`src/rtl/uart_rx_frame.sv`:
```
// UART receive framer: samples the synchronized rx line on each baud-generator tick,
// assembles start/data/parity/stop and hands each byte over through a one-entry holding register.
module uart_rx_frame #(
  parameter int DATA_BITS  = 8,
  parameter int PARITY_EN  = 0,
  parameter int PARITY_ODD = 0
) (
  input  logic                 clock,
  input  logic                 reset,
  input  logic                 rx,
  input  logic                 rx_tick,
  output logic                 rx_tick_en,
  output logic [DATA_BITS-1:0] rx_data,
  output logic                 rx_valid,
  input  logic                 rx_ready,
  output logic                 rx_frame_err,
  output logic                 rx_parity_err,
  output logic                 rx_overrun,
  input  logic                 overrun_clr,
  output logic                 rx_busy
);

  localparam int   CNT_W   = (DATA_BITS > 1) ? $clog2(DATA_BITS) : 1;
  localparam logic ODD_BIT = (PARITY_ODD != 0);
  localparam logic HAS_PAR = (PARITY_EN != 0);

  localparam logic [2:0] S_IDLE   = 3'd0;
  localparam logic [2:0] S_START  = 3'd1;
  localparam logic [2:0] S_DATA   = 3'd2;
  localparam logic [2:0] S_PARITY = 3'd3;
  localparam logic [2:0] S_STOP   = 3'd4;

  logic                 r_sync1;
  logic                 r_rx_s;
  logic                 r_rx_s_d;
  logic [2:0]           r_state;
  logic [CNT_W-1:0]     r_bit_cnt;
  logic [DATA_BITS-1:0] r_shift;
  logic                 r_perr;
  logic [DATA_BITS-1:0] r_data;
  logic                 r_valid;
  logic                 r_ferr_q;
  logic                 r_perr_q;
  logic                 r_overrun;

  logic w_fall;
  logic w_done;
  logic w_load;
  logic w_drop;

  assign w_fall = r_rx_s_d & ~r_rx_s;
  assign w_done = (r_state == S_STOP) && rx_tick;
  assign w_load = w_done && (!r_valid || rx_ready);
  assign w_drop = w_done && r_valid && !rx_ready;

  // Synchronizer and edge-detect flops reset to the idle-high line level so that
  // releasing reset never looks like a start-bit edge.
  // NOTE: every sequential block uses non-blocking assignments so all flops update from
  // pre-edge values, independent of statement order.
  always_ff @(posedge clock or negedge reset) begin
    if (!reset) begin
      r_sync1  <= 1'b1;
      r_rx_s   <= 1'b1;
      r_rx_s_d <= 1'b1;
    end else begin
      r_sync1  <= rx;
      r_rx_s   <= r_sync1;
      r_rx_s_d <= r_rx_s;
    end
  end

  always_ff @(posedge clock or negedge reset) begin
    if (!reset) begin
      r_state   <= S_IDLE;
      r_bit_cnt <= '0;
      r_shift   <= '0;
      r_perr    <= 1'b0;
    end else begin
      case (r_state)
        S_IDLE: begin
          if (w_fall) r_state <= S_START;
        end
        S_START: begin
          if (rx_tick) begin
            if (!r_rx_s) begin
              r_state   <= S_DATA;
              r_bit_cnt <= '0;
              r_perr    <= 1'b0;
            end else begin
              r_state <= S_IDLE;
            end
          end
        end
        S_DATA: begin
          if (rx_tick) begin
            r_shift[r_bit_cnt] <= r_rx_s;
            r_bit_cnt          <= r_bit_cnt + 1'b1;
            if (r_bit_cnt == CNT_W'(DATA_BITS - 1))
              r_state <= HAS_PAR ? S_PARITY : S_STOP;
          end
        end
        S_PARITY: begin
          if (rx_tick) begin
            r_perr  <= r_rx_s ^ (^r_shift) ^ ODD_BIT;
            r_state <= S_STOP;
          end
        end
        S_STOP: begin
          if (rx_tick) r_state <= S_IDLE;
        end
        default: r_state <= S_IDLE;
      endcase
    end
  end

  // Holding register: a completing frame may load in the same cycle the old byte is taken.
  always_ff @(posedge clock or negedge reset) begin
    if (!reset) begin
      r_data    <= '0;
      r_valid   <= 1'b0;
      r_ferr_q  <= 1'b0;
      r_perr_q  <= 1'b0;
      r_overrun <= 1'b0;
    end else begin
      if (w_load) begin
        r_data   <= r_shift;
        r_ferr_q <= ~r_rx_s;
        r_perr_q <= r_perr;
        r_valid  <= 1'b1;
      end else if (r_valid && rx_ready) begin
        r_valid <= 1'b0;
      end

      if (w_drop)           r_overrun <= 1'b1;
      else if (overrun_clr) r_overrun <= 1'b0;
    end
  end

  assign rx_tick_en    = (r_state != S_IDLE);
  assign rx_busy       = (r_state != S_IDLE);
  assign rx_data       = r_data;
  assign rx_valid      = r_valid;
  assign rx_frame_err  = r_ferr_q;
  assign rx_parity_err = r_perr_q;
  assign rx_overrun    = r_overrun;

endmodule

```
`config.mk`:
```
export PLATFORM = ihp-sg13g2
export DESIGN_NAME = uart_rx_frame
export DESIGN_NICKNAME = d
export VERILOG_FILES = /design/src/rtl/uart_rx_frame.sv
export SDC_FILE = /design/constraint.sdc
export NUM_CORES = 1
export LEC_CHECK = 0
export BUFFER_PORTS_ARGS = -buffer_cell sg13g2_buf_2
export CORE_UTILIZATION = 55
export CTS_BUF_LIST = sg13g2_buf_8
export DETAILED_ROUTE_END_ITERATION = 6
export GPL_ROUTABILITY_DRIVEN = 0
export PLACE_DENSITY = 0.85
export SLEW_MARGIN = 20
export SYNTH_ARGS = -nofsm -noshare
export SYNTH_HDL_FRONTEND = slang
export SYNTH_SLANG_ARGS = --single-unit
export TNS_END_PERCENT = 5
```
`constraint.sdc`:
```
create_clock -name clock -period 1.2 [get_ports clock]
set_input_delay 0.18 -clock clock [delete_from_list [all_inputs] [get_ports clock]]
set_output_delay 0.18 -clock clock [all_outputs]
set_load 0.005 [all_outputs]
```
==> impl_metrics.ini, run 1 <==
[sta]
fin_crit_ns = 1.125
tns_ns = 0
timing.final.ws_setup_ns = 0.07540
max_clock_freq_ghz = 0.8892
post-route-period-util = 0.9372
drv_fanout = 0
final-setup-viol-count = 0
slew_viol_final = 0
skew_ns = 0.002567
maxSlewHeadroom = 0.9070
hold_viol = 0
rsz0062_at_grt = false
worst_pin_slew_ns = 0.2331

[global_route]
grt_first_pass_wirelength_um = 6206
grt_max_degree = 9
antenna_found_initial = 0
track_usage = 0.05658
grt_pass1_vias = 1008
overflow = 0

[cts]
clkLatencyLatePin_ns = 0.16
max-clock-path-buffers = 2
cts_root_buf = buf_8
postCtsSetupBuffers = 0
htreeDepth = 3
clk_pin_slew_ns = 0.02
cts_made_buffers = 9
clock-sinks = 30
cts_tree = built

[logic_synthesis]
ys_ff_latch = 30
avgSynthCellArea_um2 = 21.20
ys_dominant_reg_cell = dfrbpq_1
synthesis.nets = 123
yosysUniqueCellTypes = 25
synth_most_common_cell = dfrbpq_1
yosysWarnings = 1
synthesis.area_mm2 = 0.002480
synth_area_leaders = dfrbpq_1 59%, mux2_1 9.5%, o21ai_1 4.4%
synth_commonest_cells = 30 x dfrbpq_1, 13 x mux2_1, 12 x o21ai_1, 9 x nand2_1
synth_top_cell_area_share = 0.5926
synthCells = 117
ys_seq_area_frac = 0.5926
yosys.area.top_type = dfrbpq_1

[critical_path]
required_ns = 1.24
rrSetupSlack_ns = 0.08
path_max_fanout = 8
setup.worst_path.end_class = flip-flop
cp_data_arrival_time_ns = 1.17
start_kind = flip-flop
critical_path_class = reg -> reg

[run_status]
status = finished, final reports clean

[placement]
hpwl_um = 2868
preCtsSetupSlack_ns = 0.07425
portBuffers = 19

[finish]
drive_gt1_frac = 0.2143
area_growth_pct = 16.17
fin_nets = 160
n_antenna_cell = 0

[drt]
drc = 0
route.vias.total = 975
ant_nets = 0
wirelength_um = 3786
drt-initial-drc-count = 80
first_pass_iters = 4
wl_per_cell_um = 24.58
avgViaCountPerCell = 6.331

[die]
fp.coreArea_mm2 = 0.004287
die_x_um = 102.2
die_h_um = 102.2
rows = 17
tap_cells = 0
die_area_mm2 = 0.01044
start_util = 0.5785
ios = 20

[pwr]
powerDensity_mw_per_mm2 = 1125
leakage_nw = 107.6
peakVddDrop_mv = 7.685

[flow_run]
drv_cap = 0

[hold_path]
hp-class = in -> reg
==> placed cells by master (no fill, tap or decap) <==
cell type / synthesis / routed
mux2_1: 13 / 13
dfrbpq_1: 30 / 30
nand2b_1: 6 / 6
nand2_1: 9 / 9
xnor2_1: 6 / 6
nand3_1: 4 / 4
buf_2: 0 / 20
and3_1: 1 / 1
buf_8: 1 / 9
buf_1: 2 / 10
o21ai_1: 12 / 12
and2_1: 4 / 4
nand3b_1: 3 / 3
a21o_1: 3 / 3
inv_1: 3 / 5
a21oi_1: 1 / 1
or2_1: 1 / 1
nor2_1: 5 / 5
nand2b_2: 1 / 1
mux2_2: 1 / 1
xor2_1: 2 / 2
nor2_2: 1 / 1
a22oi_1: 3 / 3
nor2b_1: 3 / 3
nor3_2: 0 / 1
==> final timing paths <==
check / endpoint / cells past startpoint / start
max reg2reg: rx_data[2] / 5 / r_state[1]
max: rx_data[2] / 5 / r_state[1]
min: r_sync1 / 2 / rx
min reg2reg: r_rx_s / 0 / r_sync1
min in group asynchronous: r_bit_cnt[2] / 1 / reset
max in group asynchronous: rx_overrun / 2 / reset
==> critical path: stages, from the launching register on <==
cell	delay (ns)
dfrbpq_1	0.23
nor2_2	0.11
nand3_1	0.15
nand2b_2	0.19
buf_2	0.16
mux2_1	0.16
==> kinds of logic after synthesis <==
family | synth area share
AO/OA/AOI/OAI | 0.07604
XOR/XNOR | 0.04682
buffers and inverters | 0.04024
flip-flops | 0.5926
multiplexers | 0.1032
AND/OR/NAND/NOR | 0.1412
==> repair_timing <==
item                                    CTS  global route
resized for setup                         0             1
hold buffers                              0             0
endpoints found under the setup margin    0             1
==> power breakdown <==
| group | switching [mW] | internal (mW) |
|---|---|---|
| Sequential | 0.152 | 1.69 |
| Clock | 0.271 | 0.553 |
| Combinational | 0.257 | 0.313 |
==> through the flow <==
stage | cell area (µm²) | instances | utilization | power, mW | hold WS, ns
2_1_floorplan | 2480 | 117 | - | 2.252 | 0.1836
3_3_place_gp | 2651 | 143 | 0.6183 | 2.389 | 0.1845
3_5_place_dp | 2651 | 143 | 0.6183 | 2.424 | 0.1889
4_1_cts | 2874 | 154 | 0.6703 | 3.260 | 0.1175
5_1_grt | 2881 | 154 | 0.6720 | 3.392 | 0.1121
6_report | 2881 | 154 | 0.6720 | 3.240 | 0.1216
==> metal layers <==
metal   wire [µm]  GRT usage
Metal5          9          0
Metal4        141          0
Metal3       1570    0.08256
Metal2       2064     0.1538
==> flip-flops by register name (all words and copies together), names as in the netlist, 3 cells and up <==
register   count
rx_data        8
r_state        3
r_shift        8
r_bit_cnt      3
==> final cells by class <==
type / instances / area [µm²]
fillers: 196 / 1406
inverters: 3 / 16.33
flip-flops and latches: 30 / 1470
repair buffers: 30 / 254.0
multi-input cells: 80 / 918.1
clock buffers: 9 / 212.3
clock inverters: 2 / 10.89
Power figures use the tool's default switching activity.
==> run 2, diff against run 1 <==
--- a/config.mk
+++ b/config.mk
@@ -7,10 +7,10 @@
 export LEC_CHECK = 0
 export BUFFER_PORTS_ARGS = -buffer_cell sg13g2_buf_2
 export CORE_UTILIZATION = 55
-export CTS_BUF_LIST = sg13g2_buf_8
+export CTS_BUF_LIST = sg13g2_buf_16
 export DETAILED_ROUTE_END_ITERATION = 6
 export GPL_ROUTABILITY_DRIVEN = 0
-export PLACE_DENSITY = 0.85
+export PLACE_DENSITY = 0.79
 export SLEW_MARGIN = 20
 export SYNTH_ARGS = -nofsm -noshare
 export SYNTH_HDL_FRONTEND = slang
==> run 2 against run 1 <==
Against the previous run:
- hold slack better by 0.0079 ns
- critical path depth unchanged
- via count down 0.72%
- cell count up 1.3%
- final area up 7.5%
- total power up 20%
- clock skew about the same
- combinational power up 4.6%
- wire length up 7.5%
- die area unchanged
- utilization up 5.0 points
- critical endpoint is now r_shift[3]
- largest power group unchanged
- highest routed layer is now Metal4
==> impl_metrics.ini, run 2 (same netlist as run 1, synthesis figures left out) <==
[placement]
dpl-instance-area_mm2 = 0.002651
portBuffers = 19
preCtsSetupSlack_ns = 0.06847
hpwl_um = 2948

[finish]
multi_input_area_um2 = 918.1
drive_gt1_frac = 0.2115
register_area_mm2 = 0.001470
final_common_cell = dfrbpq_1
finalInstanceArea_mm2 = 0.003097
fin_nets = 162
area_growth_pct = 24.87
fillCellCount = 161
n_antenna_cell = 0
final_cell_mix = 30 x dfrbpq_1, 19 x buf_2, 13 x mux2_1, 12 x o21ai_1, 12 x buf_1

[drt]
route.vias.total = 968
ant_nets = 0
avgViaCountPerCell = 6.205
drt-initial-drc-count = 112
first_pass_iters = 4
wl_per_cell_um = 26.10
wirelength_um = 4071
drc = 0

[critical_path]
crit_chain = nand3b_1 > nor2_1 > and2_1 > and2_1 > mux2_1
cp_data_arrival_time_ns = 1.13
cp-startpoint = r_state[1]
path_max_fanout = 7
r2r-start = r_state[1]
critical_path_class = reg -> reg
start_kind = flip-flop
critical_path.max_stage_delay_ns = 0.25
setup.worst_path.end_class = flip-flop
crit_slowest_cell = dfrbpq_1
cpMostUsedCell = and2_1
required_ns = 1.24

[cts]
htreeDepth = 3
cts_hold_buf = 0
max-clock-path-buffers = 2
cts_root_buf = buf_16
clk_pin_slew_ns = 0.02
cts_tree = built
cts_made_buffers = 9
clock-sinks = 30
clkLatencyLatePin_ns = 0.16

[flow_run]
drv_cap = 0

[sta]
tns_ns = 0
post-route-period-util = 0.9095
maxSlewHeadroom = 0.9006
drv_fanout = 0
fin_crit_ns = 1.091
slew_viol_final = 0
worst_pin_slew_ns = 0.2492
hold_viol = 0
timing.final.ws_setup_ns = 0.1086
rsz0062_at_grt = false
final-setup-viol-count = 0
skew_ns = 0.002466
max_clock_freq_ghz = 0.9162

[pwr]
peakVddDrop_mv = 7.136
leakage_nw = 105.5
powerDensity_mw_per_mm2 = 1257

[hold_path]
min_from = rx
hp-class = in -> reg

[global_route]
antenna_found_initial = 0
grt_max_degree = 9
grt_first_pass_wirelength_um = 6616
track_usage = 0.06066
overflow = 0
grt_pass1_vias = 979

[die]
rows = 17
tap_cells = 0
die_x_um = 102.2
ios = 20
die_h_um = 102.2
fp.coreArea_mm2 = 0.004287
start_util = 0.5785
die_area_mm2 = 0.01044

[run_status]
status = finished, final reports clean
==> run 2: final timing paths <==
kind | cells after the start | slack (ns) | end
hold reg to reg | 0 | 0.19 | r_rx_s
max in group asynchronous | 2 | 0.63 | rx_data[5]
setup / recovery | 5 | 0.11 | r_shift[3]
hold / removal | 2 | 0.13 | r_sync1
min in group asynchronous | 1 | 0.25 | r_sync1
setup reg to reg | 5 | 0.11 | r_shift[3]
==> run 2: final cells by class <==
class,count,area share
Clock buffer,9,0.1318
Clock inverter,2,0.003515
Inverter,3,0.005272
Multi-Input combinational cell,80,0.2964
Sequential cell,30,0.4745
Timing Repair Buffer,32,0.08846
==> run 2: critical path, delay by kind of cell (launching register included) <==
kind / cells / cell delay [ns]
multiplexers: 1 / 0.16
AND/OR/NAND/NOR: 4 / 0.57
flip-flops: 1 / 0.25
==> run 2: metrics by stage <==
step / cells / hold slack [ns] / total power [mW] / util
after floorplan: 117 / 0.1836 / 2.252 / -
after global placement: 143 / 0.1856 / 2.390 / 0.6183
after detailed placement: 143 / 0.1842 / 2.426 / 0.6183
after CTS: 154 / 0.1246 / 3.901 / 0.7160
after global routing: 156 / 0.1228 / 4.040 / 0.7224
final: 156 / 0.1295 / 3.892 / 0.7224
==> run 2: per-layer routing <==
layer,vias up,global-route usage,wire [µm]
Metal5,-,0,0
Metal4,0,0,128
Metal3,31,0.07468,1517
Metal2,435,0.1838,2425
Metal1,502,-,-
==> run 2: what timing repair did <==
action                                  in CTS  in global routing
endpoints found under the setup margin       0                  8
resized for setup                            0                  2
setup buffers                                0                  2
==> run 2: power by group <==
group          switching [mW]  internal (mW)
Clock                   0.355           1.09
Sequential              0.156           1.69
Combinational           0.280          0.315
==> run 3, diff against run 2 <==
--- a/config.mk
+++ b/config.mk
@@ -6,11 +6,15 @@
 export NUM_CORES = 1
 export LEC_CHECK = 0
 export BUFFER_PORTS_ARGS = -buffer_cell sg13g2_buf_2
-export CORE_UTILIZATION = 55
+export CELL_PAD_IN_SITES_DETAIL_PLACEMENT = 1
+export CELL_PAD_IN_SITES_GLOBAL_PLACEMENT = 2
+export CORE_ASPECT_RATIO = 0.7
+export CORE_MARGIN = 20
+export CORE_UTILIZATION = 40
 export CTS_BUF_LIST = sg13g2_buf_16
 export DETAILED_ROUTE_END_ITERATION = 6
 export GPL_ROUTABILITY_DRIVEN = 0
-export PLACE_DENSITY = 0.79
+export PLACE_DENSITY_LB_ADDON = 0.1
 export SLEW_MARGIN = 20
 export SYNTH_ARGS = -nofsm -noshare
 export SYNTH_HDL_FRONTEND = slang
==> run 3 against run 2 <==
Against the previous run:
- sequential power hardly changed
- register-to-register slack better by 0.03 ns
- clock power hardly changed
- critical endpoint is now r_shift[7]
- hold slack better by 0.0040 ns
==> impl_metrics.ini, run 3 (same netlist as run 1, synthesis figures left out) <==
[die]
die_h_um = 105.9
start_util = 0.4381
ios = 20
rows = 16
die_x_um = 134.1
tap_cells = 0
fp.coreArea_mm2 = 0.005661
die_area_mm2 = 0.01420

[finish]
fin_nets = 161
final_cell_mix = 30 x dfrbpq_1, 19 x buf_2, 13 x mux2_1, 12 x o21ai_1, 11 x buf_1
drive_gt1_frac = 0.2129
area_growth_pct = 24.95
stdcell_count = 155
final_common_cell = dfrbpq_1
n_antenna_cell = 0

[critical_path]
crit_chain = nand3b_1 > nor2_1 > and2_1 > nand3_1 > mux2_1
cp_data_arrival_time_ns = 1.10
setup.worst_path.end_class = flip-flop
start_kind = flip-flop
crit_slowest_cell = dfrbpq_1
path_max_fanout = 7
critical_path_class = reg -> reg
required_ns = 1.24
critical_path.max_stage_delay_ns = 0.24

[sta]
tns_ns = 0
worst_pin_slew_ns = 0.2355
max_clock_freq_ghz = 0.9453
rsz0062_at_grt = false
drv_fanout = 0
post-route-period-util = 0.8816
hold_viol = 0
final-setup-viol-count = 0
slew_viol_final = 0
maxSlewHeadroom = 0.9061
skew_ns = 0.003472
fin_crit_ns = 1.058

[flow_run]
drv_cap = 0

[cts]
cts_tree = built
htreeDepth = 3
cts_made_buffers = 9
clock-sinks = 30
cts_root_buf = buf_16
cts_hold_buf = 0
ctsResizeCount = 0
postCtsSetupBuffers = 0
max-clock-path-buffers = 2
clk_pin_slew_ns = 0.02
clkLatencyLatePin_ns = 0.16

[pwr]
powerDensity_mw_per_mm2 = 1245
peakVddDrop_mv = 6.244
leakage_nw = 169.0

[drt]
wirelength_um = 4044
wl_per_cell_um = 26.09
route.vias.total = 915
drc = 0
drt-initial-drc-count = 25
wl_metal3_um = 2044
ant_nets = 0
wl_metal2_um = 1978
wl_metal4_um = 21
avgViaCountPerCell = 5.903
first_pass_iters = 4

[placement]
hpwl_um = 3165
portBuffers = 19
dpl.cell_count = 144

[global_route]
track_usage = 0.04294
antenna_found_initial = 0
overflow = 0
grt_max_degree = 9
grt_first_pass_wirelength_um = 6436
grt_pass1_vias = 1025

[run_status]
status = finished, final reports clean

[hold_path]
hp-class = in -> reg
==> run 3: cell types whose count changed in the layout (fill, tap and decap cells not counted) <==
cell / delta
buf_4: -1
buf_8: +1
buf_1: -1
==> run 3: through the flow <==
stage	hold WS (ns)	setup WS [ns]	area (µm²)	total power, mW	util
floorplan	0.1836	0.2605	2480	2.252	-
global route	0.1286	0.01851	3099	4.009	0.5474
CTS	0.1233	0.1404	3092	3.901	0.5462
finish	0.1334	0.1421	3099	3.858	0.5474
detailed placement	0.1853	0.1337	2673	2.435	0.4721
global placement	0.1852	0.1160	2673	2.420	0.4721
==> run 3: worst max-delay path, delay by kind of cell, from the launching register on <==
family	cells	cell delay, ns
multiplexers	1	0.16
flip-flops	1	0.24
AND/OR/NAND/NOR	4	0.54
==> run 3: worst paths after layout <==
path                            start           end  slack [ns]  cells past startpoint
setup / recovery           r_state[1]    r_shift[7]        0.14                      5
hold reg to reg               r_sync1        r_rx_s        0.19                      0
setup reg to reg           r_state[1]    r_shift[7]        0.14                      5
max in group asynchronous       reset    r_state[2]        0.64                      2
hold / removal                     rx       r_sync1        0.13                      2
min in group asynchronous       reset  r_bit_cnt[2]        0.26                      1
==> run 3: layer usage <==
layer / global-route usage / part of all wire / vias to the layer above
Metal5: 0 / 0 / -
Metal3: 0.07702 / 0.51 / 5
Metal1: - / - / 502
Metal2: 0.09706 / 0.49 / 408
Metal4: 0 / 0.0052 / 0
==> run 3: power by group <==
group / switching (mW) / internal [mW] / total, mW
Combinational: 0.260 / 0.318 / 0.578
Sequential: 0.140 / 1.69 / 1.83
Clock: 0.354 / 1.09 / 1.44
==> run 3: layout make-up <==
class | count | area (µm²)
Fill cell | 349 | 2562
Sequential cell | 30 | 1470
Multi-Input combinational cell | 80 | 918.1
Clock buffer | 9 | 408.2
Timing Repair Buffer | 31 | 275.8
Inverter | 3 | 16.33
Clock inverter | 2 | 10.89
